The PDK used here is IHP SG13G2 with a modified .lib file: the timing, capacitance and power values were changed, while the .lef, .gds and wire RC files are unchanged. All results below are for the modified .lib, and differ from what the original PDK gives.

**src/rtl/lb_ctrl_pkg.sv**
```systemverilog
// Shared types and helpers for the line-buffer window sequencer.
// Holds FSM state encoding and the array's "no capture" pointer code.
package lb_ctrl_pkg;

  typedef enum logic [1:0] {
    IDLE,
    RUN,
    FIN,
    ERR
  } state_t;

  localparam logic [2:0] INIT_HOLD = 3'd7;

  function automatic int unsigned min_k(
    input int unsigned col_cnt,
    input int unsigned k
  );
    return (col_cnt < k - 1) ? col_cnt : k - 1;
  endfunction

endpackage

```
**src/rtl/lb_col_counter.sv**
```systemverilog
// Column / slot / band position tracker for the window sequencer.
// Advances on accepted beats; wraps column and slot at end of band.
module lb_col_counter
  import lb_ctrl_pkg::*;
#(
  parameter int KER_SIZE = 3,
  parameter int AW       = 8,
  parameter int PTRW     = 3
) (
  input  logic            clk,
  input  logic            rstn,
  input  logic            clr,
  input  logic            beat,
  input  logic [AW-1:0]   cfg_w,
  input  logic [AW-1:0]   cfg_h,
  output logic [AW-1:0]   col_cnt,
  output logic [AW-1:0]   band,
  output logic [PTRW-1:0] slot,
  output logic            last_col,
  output logic            last_band
);

  localparam logic [PTRW-1:0] SLOT_MAX = PTRW'(KER_SIZE - 1);

  assign last_col  = (col_cnt == cfg_w - AW'(1));
  assign last_band = (band == cfg_h - AW'(KER_SIZE));

  always_ff @(posedge clk or negedge rstn) begin
    if (!rstn) begin
      col_cnt <= '0;
      band    <= '0;
      slot    <= '0;
    end else if (clr) begin
      col_cnt <= '0;
      band    <= '0;
      slot    <= '0;
    end else if (beat) begin
      if (last_col) begin
        col_cnt <= '0;
        slot    <= '0;
        band    <= band + AW'(1);
      end else begin
        col_cnt <= col_cnt + AW'(1);
        slot    <= (slot == SLOT_MAX) ? '0
                 : slot + PTRW'(1);
      end
    end
  end

endmodule

```
**src/rtl/line_buffer_seq_ctrl.sv**
```systemverilog
// Sequencer for the KxK line-buffer window array: drives slot pointers,
// tracks window validity/coordinates and both valid/ready handshakes.
module line_buffer_seq_ctrl
  import lb_ctrl_pkg::*;
#(
  parameter int KER_SIZE = 3,
  parameter int AW       = 8,
  parameter int PTRW     = 3
) (
  input  logic            clk,
  input  logic            rstn,
  input  logic            start,
  input  logic [AW-1:0]   cfg_w,
  input  logic [AW-1:0]   cfg_h,
  input  logic            in_valid,
  output logic            in_ready,
  output logic [PTRW-1:0] col_ptr,
  output logic [PTRW-1:0] init_col_ptr,
  output logic            win_valid,
  input  logic            win_ready,
  output logic [AW-1:0]   win_x,
  output logic [AW-1:0]   win_y,
  output logic            busy,
  output logic            done,
  output logic            cfg_err
);

  state_t          state;
  state_t          state_n;
  logic [AW-1:0]   w_q;
  logic [AW-1:0]   h_q;
  logic [AW-1:0]   col_cnt;
  logic [AW-1:0]   band;
  logic [PTRW-1:0] slot;
  logic            last_col;
  logic            last_band;
  logic            beat;
  logic            capture;
  logic            launch;
  logic            cfg_ok;

  assign cfg_ok = (cfg_w >= AW'(KER_SIZE))
               && (cfg_h >= AW'(KER_SIZE));
  assign launch = (state == IDLE) && start;

  assign in_ready = (state == RUN)
                 && (!win_valid || win_ready);
  assign beat     = in_valid && in_ready;
  assign capture  = beat
                 && (col_cnt >= AW'(KER_SIZE - 1));
  assign busy     = (state == RUN) || (state == FIN);
  assign col_ptr  = slot;

  // Off-beat code never matches K-1, so the array holds its output.
  assign init_col_ptr = beat
    ? PTRW'(min_k(32'(col_cnt), KER_SIZE))
    : PTRW'(INIT_HOLD);

  lb_col_counter #(
    .KER_SIZE (KER_SIZE),
    .AW       (AW),
    .PTRW     (PTRW)
  ) u_cnt (
    .clk       (clk),
    .rstn      (rstn),
    .clr       (launch),
    .beat      (beat),
    .cfg_w     (w_q),
    .cfg_h     (h_q),
    .col_cnt   (col_cnt),
    .band      (band),
    .slot      (slot),
    .last_col  (last_col),
    .last_band (last_band)
  );

  always_ff @(posedge clk or negedge rstn) begin
    if (!rstn) begin
      state <= IDLE;
      w_q   <= '0;
      h_q   <= '0;
    end else begin
      state <= state_n;
      if (launch) begin
        w_q <= cfg_w;
        h_q <= cfg_h;
      end
    end
  end

  always_comb begin
    state_n = state;
    done    = 1'b0;
    cfg_err = 1'b0;
    unique case (state)
      IDLE: begin
        if (start) state_n = cfg_ok ? RUN : ERR;
      end
      RUN: begin
        if (beat && last_col && last_band)
          state_n = FIN;
      end
      FIN: begin
        if (!win_valid) begin
          state_n = IDLE;
          done    = 1'b1;
        end
      end
      ERR: begin
        state_n = IDLE;
        cfg_err = 1'b1;
      end
      default: state_n = IDLE;
    endcase
  end

  always_ff @(posedge clk or negedge rstn) begin
    if (!rstn) begin
      win_valid <= 1'b0;
      win_x     <= '0;
      win_y     <= '0;
    end else if (capture) begin
      win_valid <= 1'b1;
      win_x     <= col_cnt - AW'(KER_SIZE - 1);
      win_y     <= band;
    end else if (win_ready) begin
      win_valid <= 1'b0;
    end
  end

endmodule

```
**config.mk**
```make
export PLATFORM = ihp-sg13g2
export DESIGN_NAME = line_buffer_seq_ctrl
export DESIGN_NICKNAME = d
export VERILOG_FILES = /design/src/rtl/lb_ctrl_pkg.sv /design/src/rtl/lb_col_counter.sv /design/src/rtl/line_buffer_seq_ctrl.sv
export SDC_FILE = /design/constraint.sdc
export NUM_CORES = 1
export LEC_CHECK = 0
export BUFFER_PORTS_ARGS = -buffer_cell sg13g2_buf_2
export CORE_MARGIN = 20
export CORE_UTILIZATION = 40
export CTS_BUF_LIST = sg13g2_buf_4
export CTS_CLUSTER_DIAMETER = 40
export DETAILED_ROUTE_END_ITERATION = 10
export LIB_FILES = /design/modified/sg13g2_stdcell_typ_1p20V_25C.lib
export SLEW_MARGIN = 20
export SYNTH_ARGS = -nofsm -noshare
export SYNTH_HDL_FRONTEND = slang
export SYNTH_HIERARCHICAL = 1
export SYNTH_SLANG_ARGS = --single-unit
```
**constraint.sdc**
```tcl
create_clock -name clk -period 1.1 [get_ports clk]
set_input_delay 0.22 -clock clk [delete_from_list [all_inputs] [get_ports clk]]
set_output_delay 0.22 -clock clk [all_outputs]
set_load 0.005 [all_outputs]
```
**ihp-sg13g2_excerpts/config.mk**
```make
# Some lines of ihp-sg13g2/config.mk
# The design's config.mk overrides what is set with ?=.
export DONT_USE_CELLS += \
sg13g2_lgcp_1 \
sg13g2_sighold \
sg13g2_slgcp_1 \
sg13g2_dfrbp_2
export MIN_ROUTING_LAYER    ?= Metal2
export MAX_ROUTING_LAYER    ?= Metal5
```
**ihp-sg13g2_excerpts/tech.lef**
```lef
# Some lines of ihp-sg13g2/lef/sg13g2_tech.lef
LAYER Metal2
  TYPE ROUTING ;
  DIRECTION VERTICAL ;
  PITCH 0.48 ;
  WIDTH 0.20 ;
END Metal2
LAYER Metal3
  TYPE ROUTING ;
  DIRECTION HORIZONTAL ;
  PITCH 0.42 ;
  WIDTH 0.20 ;
END Metal3
LAYER Metal4
  TYPE ROUTING ;
  DIRECTION VERTICAL ;
  PITCH 0.48 ;
  WIDTH 0.20 ;
END Metal4
LAYER Metal5
  TYPE ROUTING ;
  DIRECTION HORIZONTAL ;
  PITCH 0.42 ;
  WIDTH 0.20 ;
END Metal5
# Some lines of ihp-sg13g2/lef/sg13g2_stdcell.lef
SITE CoreSite
  CLASS CORE ;
  SIZE 0.48 BY 3.78 ;
END CoreSite
```
**ihp-sg13g2_excerpts/setRC.tcl**
```tcl
# Some lines of ihp-sg13g2/setRC.tcl
# Resistance in kohm and capacitance in pF, per um of wire. Final timing uses extracted values instead.
set_layer_rc -layer Metal2 -resistance 2.53519E-03 -capacitance 1.69121E-04
set_layer_rc -layer Metal3 -resistance 1.54329E-03 -capacitance 1.82832E-04
set_layer_rc -layer Metal4 -resistance 6.31424E-04 -capacitance 1.66454E-04
set_layer_rc -layer Metal5 -resistance 6.84051E-04 -capacitance 8.57431E-05
set_wire_rc -signal -resistance 2.07259E-03 -capacitance 1.73072E-04
set_wire_rc -clock -resistance 2.48603E-03 -capacitance 1.44812E-04
```
**ihp-sg13g2_excerpts/modified/cells.lib**
```liberty
/* modified .lib: these are not the original PDK's values */
/* An excerpt, not the whole library; the values are the modified ones that the flow read. It holds,
   for a selection of cell families, the type with the most instances after synthesis of run 1. It
   also covers part of the worst setup path after synthesis of run 1. Delay tables are given for
   some arcs of that path, cut to the rows and columns near its slews and loads. Further tables are
   examples, with their first few index points only. Other cells, attributes and tables are omitted.
   */
/* /design/modified/sg13g2_stdcell_typ_1p20V_25C.lib (modified) */
library (sg13g2_stdcell_typ_1p20V_25C) {
  delay_model : table_lookup;
  capacitive_load_unit (1,pf);
  leakage_power_unit : "1pW";
  time_unit : "1ns";
  voltage_unit : "1V";
  input_threshold_pct_fall : 50;
  input_threshold_pct_rise : 50;
  nom_voltage : 1.2;
  output_threshold_pct_fall : 50;
  output_threshold_pct_rise : 50;
  slew_lower_threshold_pct_fall : 20;
  slew_lower_threshold_pct_rise : 20;
  slew_upper_threshold_pct_fall : 80;
  slew_upper_threshold_pct_rise : 80;
  power_lut_template (POWER_7x7ds1) {
    variable_1 : input_transition_time;
    variable_2 : total_output_net_capacitance;
  }
  lu_table_template (TIMING_DELAY_7x7ds1) {
    variable_1 : input_net_transition;
    variable_2 : total_output_net_capacitance;
  }
  power_lut_template (passive_POWER_7x1ds1) {
    variable_1 : input_transition_time;
  }
  cell (sg13g2_a21oi_1) {
    area : 9.072;
    cell_leakage_power : 65.2519;
    pin (Y) {
      direction : "output";
      function : "!((A1*A2)+B1)";
      max_capacitance : 0.3;
      timing () {
        related_pin : "A1";
        timing_sense : negative_unate;
        timing_type : combinational;
        cell_rise (TIMING_DELAY_7x7ds1) {
          index_1 ("0.0186, 0.0966, 0.174");
          index_2 ("0.001, 0.0234, 0.039");
          values ( \
            "0.0286152, 0.109009, 0.163929", \
            "0.0443152, 0.128809, 0.183988", \
            "0.0529093, 0.145456, 0.201337" \
          );
        }
      }
      internal_power () {
        related_pin : "B1";
        rise_power (POWER_7x7ds1) {
          index_1 ("0.0186, 0.0966, 0.174");
          index_2 ("0.001, 0.0234, 0.039");
          values ( \
            "0.00251345, 0.00301494, 0.00296867", \
            "0.00244683, 0.00273601, 0.00278984", \
            "0.00261942, 0.00265021, 0.0027169" \
          );
        }
      }
    }
    pin (A1) {
      direction : "input";
      capacitance : 0.00430991;
      rise_capacitance : 0.00426987;
      fall_capacitance : 0.00434995;
    }
    pin (A2) {
      direction : "input";
      capacitance : 0.00436077;
      rise_capacitance : 0.00442702;
      fall_capacitance : 0.00429452;
    }
    pin (B1) {
      direction : "input";
      capacitance : 0.00411595;
      rise_capacitance : 0.00421678;
      fall_capacitance : 0.00401514;
    }
  }
  cell (sg13g2_and2_1) {
    area : 9.072;
    cell_leakage_power : 74.3094;
    pin (X) {
      direction : "output";
      function : "(A*B)";
      max_capacitance : 0.3;
      timing () {
        related_pin : "A";
        timing_sense : positive_unate;
        timing_type : combinational;
        cell_rise (TIMING_DELAY_7x7ds1) {
          index_1 ("0.0186, 0.0966, 0.174");
          index_2 ("0.001, 0.0234");
          values ( \
            "0.051712, 0.105364", \
            "0.07682, 0.131231", \
            "0.0932966, 0.148352" \
          );
        }
      }
    }
    pin (A) {
      direction : "input";
      capacitance : 0.00361044;
      rise_capacitance : 0.00361301;
      fall_capacitance : 0.00360785;
    }
    pin (B) {
      direction : "input";
      capacitance : 0.00360129;
      rise_capacitance : 0.00367709;
      fall_capacitance : 0.00352549;
    }
  }
  cell (sg13g2_buf_1) {
    area : 7.2576;
    cell_leakage_power : 78.3251;
    pin (X) {
      direction : "output";
      function : "A";
      max_capacitance : 0.3;
      timing () {
        related_pin : "A";
        timing_sense : positive_unate;
        timing_type : combinational;
        cell_rise (TIMING_DELAY_7x7ds1) {
          index_1 ("0.0186, 0.0966, 0.174, 0.3294");
          index_2 ("0.0234, 0.039, 0.0648, 0.108");
          values ( \
            "0.0899457, 0.123935, 0.180039, 0.273756", \
            "0.116398, 0.150443, 0.206458, 0.300319", \
            "0.133208, 0.167188, 0.223298, 0.317033", \
            "0.158109, 0.192025, 0.247882, 0.341507" \
          );
        }
      }
    }
    pin (A) {
      direction : "input";
      capacitance : 0.00316875;
      rise_capacitance : 0.00320982;
      fall_capacitance : 0.00312767;
    }
  }
  cell (sg13g2_dfrbpq_1) {
    area : 48.9888;
    cell_leakage_power : 525.831;
    pin (Q) {
      direction : "output";
      function : "IQ";
      max_capacitance : 0.3;
      timing () {
        related_pin : "CLK";
        timing_sense : non_unate;
        timing_type : rising_edge;
        cell_rise (TIMING_DELAY_7x7ds1) {
          index_1 ("0.0186, 0.0966");
          index_2 ("0.001, 0.0234, 0.039");
          values ( \
            "0.107855, 0.152874, 0.182762", \
            "0.133779, 0.179194, 0.209162" \
          );
        }
      }
    }
    pin (CLK) {
      direction : "input";
      capacitance : 0.00296356;
      rise_capacitance : 0.0031772;
      fall_capacitance : 0.0027143;
      internal_power () {
        rise_power (passive_POWER_7x1ds1) {
          index_1 ("0.0186, 0.0966, 0.174");
          values ( \
            "0.0113782, 0.0109803, 0.0110075" \
          );
        }
      }
    }
    pin (D) {
      direction : "input";
      capacitance : 0.00151899;
      rise_capacitance : 0.0015082;
      fall_capacitance : 0.0015298;
    }
    pin (RESET_B) {
      direction : "input";
      capacitance : 0.00544273;
      rise_capacitance : 0.00545335;
      fall_capacitance : 0.00543387;
    }
    ff (IQ,IQN) {
      clear : "RESET_B'";
      clocked_on : "CLK";
      next_state : "D";
    }
  }
  cell (sg13g2_inv_1) {
    area : 5.4432;
    cell_leakage_power : 67.4134;
    pin (Y) {
      direction : "output";
      function : "!(A)";
      max_capacitance : 0.3;
      timing () {
        related_pin : "A";
        timing_sense : negative_unate;
        timing_type : combinational;
        cell_rise (TIMING_DELAY_7x7ds1) {
          index_1 ("0.0186, 0.0966");
          index_2 ("0.001, 0.0234");
          values ( \
            "0.0125445, 0.0517871", \
            "0.0242984, 0.0777012" \
          );
        }
      }
    }
    pin (A) {
      direction : "input";
      capacitance : 0.00398576;
      rise_capacitance : 0.00405769;
      fall_capacitance : 0.00391384;
    }
  }
  cell (sg13g2_mux2_1) {
    area : 18.144;
    cell_leakage_power : 137.95;
    pin (X) {
      direction : "output";
      function : "(!S*A0)+(S*A1)";
      max_capacitance : 0.3;
      timing () {
        related_pin : "A0";
        timing_sense : positive_unate;
        timing_type : combinational;
        cell_rise (TIMING_DELAY_7x7ds1) {
          index_1 ("0.0186, 0.0966, 0.174");
          index_2 ("0.001, 0.0234");
          values ( \
            "0.0676534, 0.128128", \
            "0.0980647, 0.158824", \
            "0.118759, 0.180283" \
          );
        }
      }
      internal_power () {
        related_pin : "S";
        rise_power (POWER_7x7ds1) {
          index_1 ("0.0186, 0.0966");
          index_2 ("0.001, 0.0234, 0.039");
          values ( \
            "0.00780602, 0.00813334, 0.00815699", \
            "0.00772747, 0.00803819, 0.00808841" \
          );
        }
      }
    }
    pin (A0) {
      direction : "input";
      capacitance : 0.00297519;
      rise_capacitance : 0.00302062;
      fall_capacitance : 0.00292975;
    }
    pin (A1) {
      direction : "input";
      capacitance : 0.00308653;
      rise_capacitance : 0.00313178;
      fall_capacitance : 0.00304128;
    }
    pin (S) {
      direction : "input";
      capacitance : 0.00540383;
      rise_capacitance : 0.00545335;
      fall_capacitance : 0.00535431;
    }
  }
  cell (sg13g2_nand2_1) {
    area : 7.2576;
    cell_leakage_power : 61.7467;
    pin (Y) {
      direction : "output";
      function : "!(A*B)";
      max_capacitance : 0.3;
    }
    pin (A) {
      direction : "input";
      capacitance : 0.00317452;
      rise_capacitance : 0.0032204;
      fall_capacitance : 0.00312864;
    }
    pin (B) {
      direction : "input";
      capacitance : 0.00327593;
      rise_capacitance : 0.00340563;
      fall_capacitance : 0.00314622;
    }
  }
  cell (sg13g2_nand2b_1) {
    area : 9.072;
    pin (Y) {
      direction : "output";
      function : "!(!A_N*B)";
      max_capacitance : 0.3;
      timing () {
        related_pin : "B";
        timing_sense : negative_unate;
        timing_type : combinational;
        cell_fall (TIMING_DELAY_7x7ds1) {
          index_1 ("0.0186, 0.0966");
          index_2 ("0.001, 0.0234");
          values ( \
            "0.0276344, 0.0967294", \
            "0.0446534, 0.122615" \
          );
        }
      }
    }
    pin (A_N) {
      direction : "input";
      capacitance : 0.0024664;
      rise_capacitance : 0.00249931;
      fall_capacitance : 0.00243349;
    }
    pin (B) {
      direction : "input";
      capacitance : 0.00332791;
      rise_capacitance : 0.00345808;
      fall_capacitance : 0.00319774;
    }
  }
  cell (sg13g2_nor2_1) {
    area : 7.2576;
    cell_leakage_power : 48.9249;
    pin (Y) {
      direction : "output";
      function : "!(A+B)";
      max_capacitance : 0.3;
      timing () {
        related_pin : "A";
        timing_sense : negative_unate;
        timing_type : combinational;
        cell_fall (TIMING_DELAY_7x7ds1) {
          index_1 ("0.0966, 0.174");
          index_2 ("0.001, 0.0234, 0.039");
          values ( \
            "0.0488649, 0.117085, 0.152403", \
            "0.0631873, 0.150713, 0.191948" \
          );
        }
      }
      timing () {
        related_pin : "B";
        timing_sense : negative_unate;
        timing_type : combinational;
        cell_rise (TIMING_DELAY_7x7ds1) {
          index_1 ("0.0186, 0.0966");
          index_2 ("0.001, 0.0234");
          values ( \
            "0.0336715, 0.15949", \
            "0.0554024, 0.193029" \
          );
        }
      }
    }
    pin (A) {
      direction : "input";
      capacitance : 0.00325353;
      rise_capacitance : 0.00322303;
      fall_capacitance : 0.00328402;
    }
    pin (B) {
      direction : "input";
      capacitance : 0.00312339;
      rise_capacitance : 0.00320226;
      fall_capacitance : 0.00304451;
    }
  }
  cell (sg13g2_o21ai_1) {
    area : 9.072;
    cell_leakage_power : 135.505;
    pin (Y) {
      direction : "output";
      function : "!((A1+A2)*B1)";
      max_capacitance : 0.3;
      timing () {
        related_pin : "A1";
        timing_sense : negative_unate;
        timing_type : combinational;
        cell_rise (TIMING_DELAY_7x7ds1) {
          index_1 ("0.0186, 0.0966, 0.174");
          index_2 ("0.001, 0.0234, 0.039");
          values ( \
            "0.0695152, 0.232572, 0.344223", \
            "0.0991622, 0.266273, 0.378219", \
            "0.118439, 0.295116, 0.407471" \
          );
        }
      }
    }
    pin (A1) {
      direction : "input";
      capacitance : 0.00387728;
      rise_capacitance : 0.00398381;
      fall_capacitance : 0.00377076;
    }
    pin (A2) {
      direction : "input";
      capacitance : 0.00384169;
      rise_capacitance : 0.00405667;
      fall_capacitance : 0.00362671;
    }
    pin (B1) {
      direction : "input";
      capacitance : 0.00369107;
      rise_capacitance : 0.00379456;
      fall_capacitance : 0.00358759;
    }
  }
  cell (sg13g2_or2_1) {
    area : 9.072;
    cell_leakage_power : 80.4265;
    pin (X) {
      direction : "output";
      function : "(A+B)";
      max_capacitance : 0.3;
      timing () {
        related_pin : "A";
        timing_sense : positive_unate;
        timing_type : combinational;
        cell_rise (TIMING_DELAY_7x7ds1) {
          index_1 ("0.0186, 0.0966, 0.174");
          index_2 ("0.001, 0.0234, 0.039");
          values ( \
            "0.054112, 0.117447, 0.159143", \
            "0.0897892, 0.153627, 0.195373", \
            "0.112797, 0.177469, 0.219177" \
          );
        }
      }
    }
    pin (A) {
      direction : "input";
      capacitance : 0.003555;
      rise_capacitance : 0.00354139;
      fall_capacitance : 0.00356859;
    }
    pin (B) {
      direction : "input";
      capacitance : 0.00330785;
      rise_capacitance : 0.0033825;
      fall_capacitance : 0.00323319;
    }
  }
  cell (sg13g2_xnor2_1) {
    area : 14.5152;
    cell_leakage_power : 149.971;
    pin (Y) {
      direction : "output";
      function : "!(A^B)";
      max_capacitance : 0.3;
      timing () {
        related_pin : "A";
        timing_sense : non_unate;
        timing_type : combinational;
        cell_rise (TIMING_DELAY_7x7ds1) {
          index_1 ("0.0186, 0.0966, 0.174");
          index_2 ("0.001, 0.0234");
          values ( \
            "0.0440608, 0.150996", \
            "0.0663696, 0.177052", \
            "0.0802282, 0.199557" \
          );
        }
      }
    }
    pin (A) {
      direction : "input";
      capacitance : 0.0062964;
      rise_capacitance : 0.00633358;
      fall_capacitance : 0.00625923;
    }
    pin (B) {
      direction : "input";
      capacitance : 0.00569891;
      rise_capacitance : 0.00572276;
      fall_capacitance : 0.00567505;
    }
  }
}
```
Results with the modified .lib:
After elaboration in Yosys (flattened, before gate mapping) --
Cells that the tools add are included.
Operators by class: add/sub/neg operators 6, multipliers 0, divide/modulo/power cells 0, order comparisons 4, equality and inequality tests 9, shifts and indexed selects 0, mux-type cells 22, bitwise gates (word level) 0, reductions and logical operators 16
Operator list (number):
- 8-bit 2-to-1 mux | 6
- 8-bit by 2-bit >= comparator with 1-bit output (second input constant) | 3
- 3-bit 2-to-1 mux | 6
- 8-bit by 1-bit adder with 8-bit output (second input constant) | 2
- 8-bit equality test | 2
- 8-bit by 2-bit subtractor with 8-bit output (second input constant) | 2
- 8-bit by 2-bit < comparator with 1-bit output (second input constant) | 1
- 2-bit 2-to-1 mux | 4
- 2-bit one-hot mux with 4 select lines | 1
- 8-bit by 1-bit subtractor with 8-bit output (second input constant) | 1
- 1-bit logical AND | 7
- 2-bit nonzero test | 3
- 1-bit 2-to-1 mux | 5
- 2-bit equality test (second input constant) | 2
- 2-bit != test (second input constant) | 2
- 3-bit by 1-bit adder with 3-bit output (second input constant) | 1
- 3-bit by 2-bit equality test with 1-bit output (second input constant) | 1
- 3-bit AND reduction | 1
- 2-bit by 1-bit equality test with 1-bit output (second input constant) | 1
- 2-bit logical NOT | 1
- 1-bit logical OR | 2
- 2-bit by 1-bit != test with 1-bit output (second input constant) | 1
- 2-bit AND reduction | 1
- 1-bit logical NOT | 1
Storage, ports and cells: bits in registers 54, bits in latches 0, RAM bits 0, memory bits (read-only) 0, input port bits 21, output and inout bits 27, logic and storage cells 66, memories 0

Depth between registers and ports, before layout --
Gate-level depths: netlist of run 1.
depth in word-level cells 8, depth in mapped cells 11, mapped depth without buffers 10

Modules after synthesis --
Netlist of run 1, hierarchy kept.
Modules (own cells, without submodules):
- line_buffer_seq_ctrl | times used 1, cells an instance 121, area an instance 2844.9 µm²
- lb_col_counter | times used 1, cells an instance 198, area an instance 2708.6 µm²

Least setup slack after synthesis of run 1 --
OpenSTA, ideal clock, no wires.
path kind input -> register, start point input port start, end point register u_cnt.slot[2], library setup time 0.085 ns, arrival time 1.086 ns, data required time 1.015 ns, slack -0.071 ns, stages 7, buffers on the path 4, cells stage by stage nand2b_1 nor2_1 buf_1 buf_1 buf_1 buf_1 nor2_1
On the way: word-level cells in the longest chain between the ends 2, elaborated cells between the ends (all ways) 3
Ends and longest elaborated chain:
- start: declaration | line line_buffer_seq_ctrl.sv:12 | input logic start,
- 1-bit logical AND (*) | line line_buffer_seq_ctrl.sv:44 | assign launch = (state == IDLE) && start;
- via launch | line line_buffer_seq_ctrl.sv:39 | logic launch;
- 3-bit 2-to-1 mux / 2-bit nonzero test (equally long branches)
- end signal: assignment | line lb_col_counter.sv:44 | slot <= (slot == SLOT_MAX) ? '0
- end: declaration | line lb_col_counter.sv:18 | output logic [PTRW-1:0] slot,
Mark *: on every way through the listed nets, which the timed path passes. The rest lies on a longest branch. A chain may end at the register's enable or synchronous reset.

Worst setup path in the final report of run 1 --
start point register u_cnt.col_cnt[4], end point register u_cnt.band[5]
On the way: word-level cells in the longest chain between the ends 3
Ends and longest elaborated chain:
- start: declaration | line lb_col_counter.sv:16 | output logic [AW-1:0] col_cnt,
- start signal: assignment | line lb_col_counter.sv:43 | col_cnt <= col_cnt + AW'(1);
- 8-bit equality test | line lb_col_counter.sv:25 | assign last_col = (col_cnt == cfg_w - AW'(1));
- 2-bit nonzero test (no line)
- 2-bit AND reduction (no line)
- end signal: assignment | line lb_col_counter.sv:41 | band <= band + AW'(1);
- end: declaration | line lb_col_counter.sv:17 | output logic [AW-1:0] band,
Every way passes these cells.

Cells and area after synthesis of run 1, for the excerpt's cell types --
Instances and area:
- dfrbpq_1 | number 54, total area 2645.4 µm²
- mux2_1 | number 28, total area 508.0 µm²
- nand2_1 | number 21, total area 152.4 µm²
- nor2_1 | number 21, total area 152.4 µm²
- a21oi_1 | number 20, total area 181.4 µm²
- o21ai_1 | number 20, total area 181.4 µm²
- inv_1 | number 14, total area 76.2 µm²
- nand2b_1 | number 10, total area 90.7 µm²
- and2_1 | number 9, total area 81.6 µm²
- xnor2_1 | number 7, total area 101.6 µm²
- buf_1 | number 6, total area 43.5 µm²
- or2_1 | number 4, total area 36.3 µm²
- other types (21) | number 105, total area 1302.4 µm²
- all cells | number 319, total area 5553.6 µm²

Worst setup path after synthesis of run 1, arc by arc --
OpenSTA, ideal clock, no wires.
Launch: path kind input -> register, input arrival 0.2200 ns
Arc by arc:
- nand2b_1 | arc B->Y, transitions rise->fall, slew at the input 0.0000 ns, load 0.0074 pF, arc delay 0.0427 ns, arrival at the output 0.2627 ns
- nor2_1 | arc B->Y, transitions fall->rise, slew at the input 0.0422 ns, load 0.0032 pF, arc delay 0.0530 ns, arrival at the output 0.3157 ns
- buf_1 | arc A->X, transitions rise->rise, slew at the input 0.0472 ns, load 0.0468 pF, arc delay 0.1507 ns, arrival at the output 0.4664 ns
- buf_1 | arc A->X, transitions rise->rise, slew at the input 0.1547 ns, load 0.0747 pF, arc delay 0.2407 ns, arrival at the output 0.7071 ns
- buf_1 | arc A->X, transitions rise->rise, slew at the input 0.2426 ns, load 0.0320 pF, arc delay 0.1630 ns, arrival at the output 0.8701 ns
- buf_1 | arc A->X, transitions rise->rise, slew at the input 0.1091 ns, load 0.0412 pF, arc delay 0.1579 ns, arrival at the output 1.0280 ns
- nor2_1 | arc A->Y, transitions rise->fall, slew at the input 0.1370 ns, load 0.0015 pF, arc delay 0.0582 ns, arrival at the output 1.0861 ns
End of the path: arrival time 1.0861 ns, data required time 1.0148 ns, slack -0.0714 ns

Results with the modified .lib:
==> impl_metrics.yaml, run 1 <==
synth:
  most_frequent_cell_after_synthesis: "dfrbpq_1"
  post_synth_xor_area_fraction_pct: 3.66
  yosys_register_bits: 54
  post_synth.cell_area_avg_um2: 17.4
  post_synth_inst_count: 319
  syn_std_cell_area_um2: 5550
  synth_largest_type_area_fraction_pct: 47.6
  ys.flop_type: "dfrbpq_1"
  synthesis.yosys.warnings: 4
  yosysSeqAreaShare_pct: 47.6
  most_area_hungry_cell_type_in_the_yosys_netlist: "dfrbpq_1"
  yosys-top-cells-count: "dfrbpq_1 (54), mux2_1 (28), nand2_1 (21), nor2_1 (21)"
  synthesized_area_fraction_occupied_by_ao_oa_aoi_and_oai_cells_pct: 9.04
  synth.area.mux_share_pct: 11.3
  synthTopCellsByArea: "dfrbpq_1 (48%), mux2_1 (9.1%), a21oi_1 (3.3%)"
  count_of_different_cell_masters_after_synthesis: 33
  yosys.area_share.simple_pct: 24.0
  synth_comb_area_leader: "simple AND/OR/NAND/NOR gates"
  synth_net_count: 340
worst_setup_path:
  timing_worst_setup_path_type: "reg2reg"
  regToRegEndpoint: "u_cnt/band[5]$_DFFE_PN0P_"
  worstSetupStartpointType: "flip-flop"
  arrival_ns: 1.29
  timing.critical_path.fanout_max: 8
  end_kind: "flip-flop"
  crit-reg2reg-launch: "u_cnt/col_cnt[4]$_DFFE_PN0P_"
  setup.reg_to_reg.worst_slack_ns: -0.09
  crit_required_ns: 1.21
  timing.reg2reg.worst_path_depth: 11
cts:
  cts_tree: "done"
  worst_setup_hold_path_clk_slew_ns: 0.04
  hold_buffers: 0
  clock_latency_ns: 0.19
  clock-sinks: 54
  cts_max_path_buffers: 2
  htree_levels: 3
  cts_buffers: 9
  root_buffer: "buf_4"
pwr:
  p_leak_nw: 433
  power-per-cell-area_nw_per_um2: 1130
  peak_vdd_ir_uv: 12600
routing:
  drcViolationCount: 0
  metal4_length_um: 381
  avgRoutedWirePerCell_um: 23.9
  wl_metal3_um: 5160
  route.antenna.remaining_nets: 0
  vias: 2751
  totalWireLength_um: 10800
  vias_per_cell: 6.09
  wl_metal2_um: 5260
  firstDrtPassIters: 4
  drt_first_iter_violations: 103
timing:
  grt_setup_unrepaired: "yes"
  worst_hold_slack_ns: 0.184
  fanout_violations: 0
  final.setup_skew_ns: 0.00523
  timing_max_transition_violations_final: 0
  max-slew-margin-rel_pct: 90.6
  maxClockFrequency_mhz: 844
  timing.final.crit_share_pct: 108
  final_count_of_hold_timing_violations: 0
  setup-tns-final_ns: -0.979
  final-setup-viol-count: 19
  worst_pin_slew_ns: 0.236
  setup_ws_ns: -0.0854
  fin_crit_ns: 1.19
global_routing:
  overflow: 0
  pin_count_of_the_biggest_net_entering_global_routing: 9
  first_global_vias: 2759
  grt_pass1_wl_um: 16800
  grt_antenna_before_repair: 0
  groute.usage.overall_pct: 5.98
floorplan:
  fp.coreArea_um2: 13300
  initial_core_util_pct: 41.6
  dieArea_um2: 24900
  die_h_um: 158
  die_width_um: 158
  row_count: 30
  nWellTaps: 0
  number_of_ports_placed_on_the_die_boundary: 48
layout:
  stdcell_area_um2: 6860
  num_antenna_cells: 0
  final_nets: 468
  finalCoreUtilization_pct: 51.5
  flow.area_growth_from_synthesis_pct: 23.6
  final_instance_count_without_filler_cells: 452
  drive_above_1_share_pct: 24.6
place:
  placedInstanceArea_um2: 6380
  place_congestion: 0.524
  dp_hpwl_um: 8180
  numPortBuffers: 47
  placedCellCount: 425
job:
  max_cap_violations: 0
min_path:
  hold_path_startpoint: "cfg_h[4]"
  worst_hold_path.num_cells: 2
  worstHoldPathType: "in2reg"
  timing.hold.worst_endpoint: "h_q[4]$_DFFE_PN0P_"
status:
  violations: "negative setup slack"
  outcome: "complete, but fails checks"
## metrics by stage
step | total power (W) | setup slack, ns
4_1_cts | 0.00772 | -0.124
3_5_place_dp | 0.00674 | -0.132
3_3_place_gp | 0.00667 | -0.104
5_1_grt | 0.00821 | -0.161
2_1_floorplan | 0.00582 | -0.0302
6_report | 0.00778 | -0.0854
## routing by layer
layer / up-vias / part of all wire [%] / global-route usage, %
Metal1: 1447 / - / -
Metal2: 1243 / 49 / 14.1
Metal3: 61 / 48 / 10.2
Metal4: 0 / 3.5 / 0.112
Metal5: - / 0 / 0
## cell type report
class | count | area (µm²)
clock buffer | 9 | 131
clock inverter | 7 | 38.1
fill | 774 | 6470
timing repair buffer | 128 | 1210
sequential | 54 | 2650
multi-input combinational | 240 | 2750
inverter | 14 | 78.0
## cells in the final DEF, fill, tap and decap left out, drive strengths merged
cell / count
a21o: 3
a21oi: 20
a221oi: 1
a22oi: 8
and2: 9
and4: 1
buf: 137
dfrbpq: 54
inv: 21
mux2: 34
nand2: 21
nand2b: 11
nand3: 8
nand3b: 4
nand4: 14
nor2: 21
nor2b: 16
nor3: 16
nor4: 11
o21ai: 20
or2: 4
or3: 2
or4: 2
xnor2: 7
xor2: 7
## power by group
group	internal (W)	switching (W)
logic	0.00151	0.00144
registers	0.00363	0.000381
clock network	0.000352	0.000467
total	0.00550	0.00229
## worst max-delay path by stage
stage | start | to | slack, ns | cells past startpoint
2_1_floorplan | w_q[1]$_DFFE_PN0P_ | state[1]$_DFFE_PN0P_ | -0.03 | 11
3_3_place_gp | w_q[1]$_DFFE_PN0P_ | u_cnt/slot[0]$_DFFE_PN0P_ | -0.10 | 10
3_5_place_dp | w_q[1]$_DFFE_PN0P_ | u_cnt/slot[0]$_DFFE_PN0P_ | -0.13 | 10
4_1_cts | u_cnt/col_cnt[4]$_DFFE_PN0P_ | init_col_ptr[0] | -0.12 | 6
5_1_grt | u_cnt/col_cnt[4]$_DFFE_PN0P_ | u_cnt/band[5]$_DFFE_PN0P_ | -0.16 | 11
6_report | u_cnt/col_cnt[4]$_DFFE_PN0P_ | u_cnt/band[5]$_DFFE_PN0P_ | -0.09 | 11
## registers in the layout, summed over array words and instances, names as in the netlist
signal,count
h_q,8
state,2
u_cnt/band,8
u_cnt/col_cnt,8
u_cnt/slot,3
w_q,8
win_valid,1
win_x,8
win_y,8
## cell families after synthesis
logic type / Yosys count
simple gates: 140
flops: 54
compound gates: 52
mux: 34
buf+inv: 25
xor+xnor: 14
## repair_timing
action | 4_1_cts | 5_1_grt
gates cloned | 0 | 0
setup buffers | 7 | 6
pin swaps | 22 | 5
gates resized for setup | 28 | 8
setup endpoints to repair | 27 | 39
## worst max-delay path: stages, from the launching register on
cell	delay, ns
dfrbpq_2	0.14
buf_2	0.06
xor2_1	0.11
buf_1	0.08
nor4_2	0.12
a22oi_1	0.07
a22oi_1	0.06
o21ai_1	0.07
buf_4	0.09
buf_8	0.07
nor3_2	0.08
mux2_1	0.15
Power figures use the tool's default switching activity.
==> run 2: changes to the inputs <==
CORE_UTILIZATION = 50   (was 40)
PLACE_DENSITY = 0.72   (was not set)
clock period = 1.4 ns   (was 1.1 ns; I/O delays follow)
Results with the modified .lib:
==> run 2 against run 1 <==
Effect of this change: the run now ends clean; maximum frequency shrank 7.9%; largest cell class unchanged; critical endpoint is now u_cnt/band[6]$_DFFE_PN0P_; global-route usage grew 0.48 points; sequential cell count is the same; first-iteration DRC count grew 17%; sequential power shrank 19%.
==> impl_metrics.yaml, run 2 (same netlist as run 1, synthesis figures left out) <==
worst_setup_path:
  crit_required_ns: 1.51
  arrival_ns: 1.39
  timing_worst_setup_path_type: "reg2reg"
  end_kind: "flip-flop"
  worstSetupStartpointType: "flip-flop"
  crit_top_cell: "nand4_1"
  critical_path.max_stage_delay_ns: 0.20
  worstPathBufferInverterCount: 2
  crit_slowest_cell: "nor4_2"
  cpLargestDelayFamily: "simple AND/OR/NAND/NOR gates"
  timing.critical_path.fanout_max: 7
  critical_path.cell_chain: "nor4_2, nor2b_2, nand4_1, nand4_1, o21ai_1, buf_4, buf_1, nor3_2, mux2_1"
cts:
  clock_latency_ns: 0.19
  cts_tree: "done"
  htree_levels: 3
  worst_setup_hold_path_clk_slew_ns: 0.04
  cts_max_path_buffers: 2
  root_buffer: "buf_4"
  hold_buffers: 0
  clock-sinks: 54
  cts_buffers: 9
place:
  dp_hpwl_um: 7750
  post-place-ws_ns: 0.0932
  place_congestion: 0.515
  placedInstanceArea_um2: 6140
  numPortBuffers: 47
routing:
  firstDrtPassIters: 4
  avgRoutedWirePerCell_um: 23.8
  drt_first_iter_violations: 120
  drcViolationCount: 0
  vias_per_cell: 6.16
  route.antenna.remaining_nets: 0
  vias: 2532
  totalWireLength_um: 9770
timing:
  worst_hold_slack_ns: 0.207
  grt_setup_unrepaired: "no"
  setup-tns-final_ns: 0
  fin_crit_ns: 1.29
  final.setup_skew_ns: 0.00241
  timing_max_transition_violations_final: 0
  setup_ws_ns: 0.114
  fanout_violations: 0
  final-setup-viol-count: 0
  final_count_of_hold_timing_violations: 0
  max-slew-margin-rel_pct: 90.6
  worst_pin_slew_ns: 0.237
  maxClockFrequency_mhz: 777
  timing.final.crit_share_pct: 91.9
layout:
  flow.area_growth_from_synthesis_pct: 13.5
  layout.cells.most_common_list: "dfrbpq_1 (54), buf_2 (49), buf_1 (41), mux2_1 (28)"
  seq_area_um2: 2650
  num_antenna_cells: 0
  layout_commonest_cell: "dfrbpq_1"
  stdcell_area_um2: 6300
  multi_input_area_um2: 2670
  layout.filler_cells: 602
  final_nets: 432
  finalCoreUtilization_pct: 58.7
  drive_above_1_share_pct: 18.2
global_routing:
  grt_pass1_wl_um: 15900
  first_global_vias: 2557
  groute.usage.overall_pct: 6.46
  pin_count_of_the_biggest_net_entering_global_routing: 9
  grt_antenna_before_repair: 0
  overflow: 0
pwr:
  cell_internal_pwr_w: 0.00406
  clock_power_share_pct: 10.7
  peak_vdd_ir_uv: 7980
  p_leak_nw: 295
  power-per-cell-area_nw_per_um2: 902
  power_frac_seq_pct: 56.8
  combinationalPowerShare_pct: 32.5
  net-switching-power_w: 0.00163
  p_sw_share_pct: 28.6
status:
  outcome: "completed"
floorplan:
  number_of_ports_placed_on_the_die_boundary: 48
  nWellTaps: 0
  die_width_um: 145
  die_h_um: 145
  fp.coreArea_um2: 10700
  dieArea_um2: 21100
  initial_core_util_pct: 51.8
  row_count: 27
job:
  max_cap_violations: 0
min_path:
  worstHoldPathType: "reg2reg"
-- run 2: repair_timing --
action	CTS	global route
endpoints found under the setup margin	0	11
setup buffers	0	1
resized for setup	0	1
-- run 2: path summary, 6_finish.rpt --
check | from | endpoint | slack [ns] | cells past startpoint
max | w_q[0]$_DFFE_PN0P_ | u_cnt/band[6]$_DFFE_PN0P_ | 0.11 | 9
min | win_x[1]$_DFFE_PN0P_ | win_x[1]$_DFFE_PN0P_ | 0.21 | 1
max reg2reg | w_q[0]$_DFFE_PN0P_ | u_cnt/band[6]$_DFFE_PN0P_ | 0.11 | 9
min reg2reg | win_x[1]$_DFFE_PN0P_ | win_x[1]$_DFFE_PN0P_ | 0.21 | 1
max in group asynchronous | rstn | w_q[1]$_DFFE_PN0P_ | 0.75 | 3
min in group asynchronous | rstn | win_y[4]$_DFFE_PN0P_ | 0.25 | 1
-- run 2: final cells by class --
| type | count | area share [%] |
|---|---|---|
| Clock inverter | 2 | 0.173 |
| Inverter | 14 | 1.21 |
| Sequential cell | 54 | 42.0 |
| Timing Repair Buffer | 92 | 12.2 |
| Clock buffer | 9 | 2.07 |
| Multi-Input combinational cell | 240 | 42.3 |
-- run 2: per-layer routing --
metal	up-vias	global-route usage (%)	routed length [µm]
Metal2	1121	15.2	4900
Metal5	-	0	9
Metal1	1366	-	-
Metal3	43	11.1	4720
Metal4	2	0	143
-- run 2: power by group through the flow --
stage | combinational, W | sequential, W | clock [W]
6_report | 0.00185 | 0.00323 | 0.000608
5_1_grt | 0.00202 | 0.00330 | 0.000688
4_1_cts | 0.00185 | 0.00324 | 0.000634
3_5_place_dp | 0.00184 | 0.00327 | 0
3_3_place_gp | 0.00181 | 0.00324 | 0
2_1_floorplan | 0.00136 | 0.00321 | 0
-- run 2: per-stage QoR --
stage / std cells / power [W]
2_1_floorplan: 319 / 0.00456
3_3_place_gp: 399 / 0.00505
3_5_place_dp: 399 / 0.00510
4_1_cts: 410 / 0.00572
5_1_grt: 411 / 0.00601
6_report: 411 / 0.00569
-- run 2: worst register-to-register path, stage by stage (launching register included) --
cell	delay (ns)
dfrbpq_1	0.17
nor4_2	0.20
nor2b_2	0.18
nand4_1	0.08
nand4_1	0.05
o21ai_1	0.10
buf_4	0.08
buf_1	0.09
nor3_2	0.11
mux2_1	0.16
==> run 3: changes to the inputs <==
ABC_AREA = 1   (was not set)
CORE_UTILIZATION = 61   (was 50)
PLACE_DENSITY = 0.86   (was 0.72)
Results with the modified .lib:
==> run 3 against run 2 <==
Effect of this change: worst hold slack lost 0.0062 ns; area after synthesis grew 1.7%; non-clock buffer count fell by 11; combinational power up 11%; register-to-register slack improved by 0.07 ns; critical path depth down 1; sequential share of layout area down 0.32 points; clock power is essentially flat; synthesized cell count grew 29%; critical path type is now reg2out; critical endpoint is now init_col_ptr[1]; largest cell class is now registers; highest routed layer is now Metal4.
==> impl_metrics.yaml, run 3 <==
status:
  outcome: "completed"
pwr:
  p_sw_share_pct: 30.9
  clock_power_share_pct: 10.1
  power_frac_seq_pct: 55.3
  cell_internal_pwr_w: 0.00412
  power.total_w: 0.00596
  peak_vdd_ir_uv: 11800
  power-per-cell-area_nw_per_um2: 939
  p_leak_nw: 168
  net-switching-power_w: 0.00184
  combinationalPowerShare_pct: 34.6
global_routing:
  pin_count_of_the_biggest_net_entering_global_routing: 9
  first_global_vias: 2620
  grt_pass1_wl_um: 15400
  overflow: 0
  groute.usage.overall_pct: 7.42
  grt_antenna_before_repair: 0
layout:
  drive_above_1_share_pct: 13.8
  seq_area_um2: 2650
  layout.filler_cells: 429
  num_antenna_cells: 0
  layout_commonest_cell: "nand2_1"
  layout.cells.most_common_list: "nand2_1 (108), inv_1 (74), nand3_1 (59), dfrbpq_1 (54), buf_2 (50)"
  flow.area_growth_from_synthesis_pct: 12.5
  final_nets: 514
  multi_input_area_um2: 2490
worst_setup_path:
  timing_worst_setup_path_type: "reg2out"
  setup.reg_to_reg.worst_slack_ns: 0.18
  worstSetupStartpointType: "flip-flop"
  arrival_ns: 0.99
  crit-reg2reg-launch: "state[0]$_DFFE_PN0P_"
  crit_slowest_cell: "dfrbpq_1"
  end_kind: "primary output"
  critical_path.max_stage_delay_ns: 0.17
  critical_path.cell_chain: "nand2_2, inv_1, nand3_1, inv_1, buf_1, buf_1, nand3_1, buf_2"
  regToRegEndpoint: "u_cnt/col_cnt[7]$_DFFE_PN0P_"
  timing.critical_path.fanout_max: 8
  timing.reg2reg.worst_path_depth: 15
  crit_required_ns: 1.12
timing:
  final-setup-viol-count: 0
  worst_hold_slack_ns: 0.201
  max-slew-margin-rel_pct: 92.1
  timing_max_transition_violations_final: 0
  final.setup_skew_ns: 0.00440
  timing.final.crit_share_pct: 90.7
  maxClockFrequency_mhz: 787
  setup_ws_ns: 0.130
  setup-tns-final_ns: 0
  worst_pin_slew_ns: 0.197
  final_count_of_hold_timing_violations: 0
  fin_crit_ns: 1.27
  fanout_violations: 0
  grt_setup_unrepaired: "no"
cts:
  hold_buffers: 0
  root_buffer: "buf_4"
  clock_latency_ns: 0.19
  cts_tree: "done"
  clock-sinks: 54
  cts_buffers: 9
  worst_setup_hold_path_clk_slew_ns: 0.04
  cts_max_path_buffers: 2
  htree_levels: 3
synth:
  synthTopCellsByArea: "dfrbpq_1 (47%), nand2_1 (14%), nand3_1 (9.5%)"
  post_synth.cell_area_avg_um2: 13.8
  most_area_hungry_cell_type_in_the_yosys_netlist: "dfrbpq_1"
  synth_largest_type_area_fraction_pct: 46.9
  post_synth_inst_count: 410
  yosys-top-cells-count: "nand2_1 (108), inv_1 (72), nand3_1 (59), dfrbpq_1 (54), a21oi_1 (28)"
  yosys_register_bits: 54
  count_of_different_cell_masters_after_synthesis: 23
  synth_net_count: 431
  most_frequent_cell_after_synthesis: "nand2_1"
  syn_std_cell_area_um2: 5650
  ys.flop_type: "dfrbpq_1"
  synthesis.yosys.warnings: 4
  yosysSeqAreaShare_pct: 46.9
routing:
  avgRoutedWirePerCell_um: 19.5
  totalWireLength_um: 9590
  wl_metal2_um: 4890
  vias: 2784
  drcViolationCount: 0
  route.antenna.remaining_nets: 0
  wl_metal3_um: 4130
  metal4_length_um: 575
  top_signal_layer_used: "Metal4"
  vias_per_cell: 5.65
  drt_first_iter_violations: 182
  firstDrtPassIters: 4
min_path:
  timing.hold.worst_endpoint: "win_x[6]$_DFFE_PN0P_"
  worst_hold_path.num_cells: 2
  hold_path_startpoint: "win_x[6]$_DFFE_PN0P_"
  worstHoldPathType: "reg2reg"
place:
  numPortBuffers: 47
  place_congestion: 0.496
  post-place-ws_ns: 0.0576
  dp_hpwl_um: 7870
floorplan:
  die_h_um: 136
  number_of_ports_placed_on_the_die_boundary: 48
  fp.coreArea_um2: 8710
  nWellTaps: 0
  initial_core_util_pct: 64.8
  dieArea_um2: 18600
  die_width_um: 136
  row_count: 24
job:
  max_cap_violations: 0
-- run 3: changes by cell type after synthesis, sizes merged, moves of 9 or more --
| cell | change |
|---|---|
| nor4 | -9 |
| inv | +58 |
| nor3 | -15 |
| o21ai | -14 |
| nor2b | -16 |
| nand3 | +51 |
| nand2 | +91 |
| mux2 | -24 |
-- run 3: timing repair --
item | CTS | global route
hold endpoints to repair | 0 | 0
setup buffers | 0 | 3
endpoints found under the setup margin | 0 | 2
gates resized for setup | 0 | 1
-- run 3: power groups by stage --
stage | clock [W] | sequential (W) | combinational, W
detailed placement | 0 | 0.00333 | 0.00203
finish | 0.000605 | 0.00330 | 0.00206
global route | 0.000674 | 0.00336 | 0.00231
floorplan | 0 | 0.00320 | 0.00152
CTS | 0.000619 | 0.00330 | 0.00204
global placement | 0 | 0.00330 | 0.00194
-- run 3: metal layers --
layer / global-route usage [%] / up-vias
Metal5: 0 / -
Metal4: 0.258 / 0
Metal3: 11.3 / 94
Metal2: 19.0 / 1186
Metal1: - / 1504
-- run 3: cell families (layout without fill, tap and decap cells) --
family / Yosys count / after routing / share of synthesized area [%]
AOI/OAI and AO/OA: 35 / 35 / 5.72
xor gates and xnor gates: 17 / 17 / 4.37
buffers and inverters: 81 / 164 / 9.13
DFF: 54 / 54 / 46.9
muxes: 10 / 10 / 3.21
and+or+nand+nor: 213 / 213 / 30.7
-- run 3: worst max path at each step --
| stage | from | endpoint | slack, ns | cells after the start |
|---|---|---|---|---|
| 2_1_floorplan | win_ready | u_cnt/col_cnt[7]$_DFFE_PN0P_ | 0.02 | 17 |
| 3_3_place_gp | win_ready | u_cnt/col_cnt[7]$_DFFE_PN0P_ | 0.12 | 16 |
| 3_5_place_dp | win_ready | u_cnt/col_cnt[7]$_DFFE_PN0P_ | 0.06 | 16 |
| 4_1_cts | u_cnt/col_cnt[1]$_DFFE_PN0P_ | init_col_ptr[0] | 0.09 | 7 |
| 5_1_grt | state[0]$_DFFE_PN0P_ | init_col_ptr[1] | 0.02 | 8 |
| 6_report | state[0]$_DFFE_PN0P_ | init_col_ptr[1] | 0.13 | 8 |
-- run 3: worst max-delay path: cells and delay by family (launching register included) --
kind / cells / cell delay, ns
buffers and inverters: 5 / 0.37
flip-flops: 1 / 0.17
AND/OR/NAND/NOR: 3 / 0.25
-- run 3: per-stage QoR --
stage | instances | cell area (µm²) | util (%)
3_3_place_gp | 479 | 6180 | 71.0
3_5_place_dp | 479 | 6180 | 71.0
5_1_grt | 493 | 6350 | 72.9
6_report | 493 | 6350 | 72.9
4_1_cts | 490 | 6320 | 72.6
2_1_floorplan | 410 | 5660 | -
-- run 3: layout make-up --
type | count | area share (%)
Clock buffer | 9 | 2.06
Clock inverter | 2 | 0.171
Inverter | 72 | 6.17
Multi-Input combinational cell | 275 | 39.3
Sequential cell | 54 | 41.7
Timing Repair Buffer | 81 | 10.7
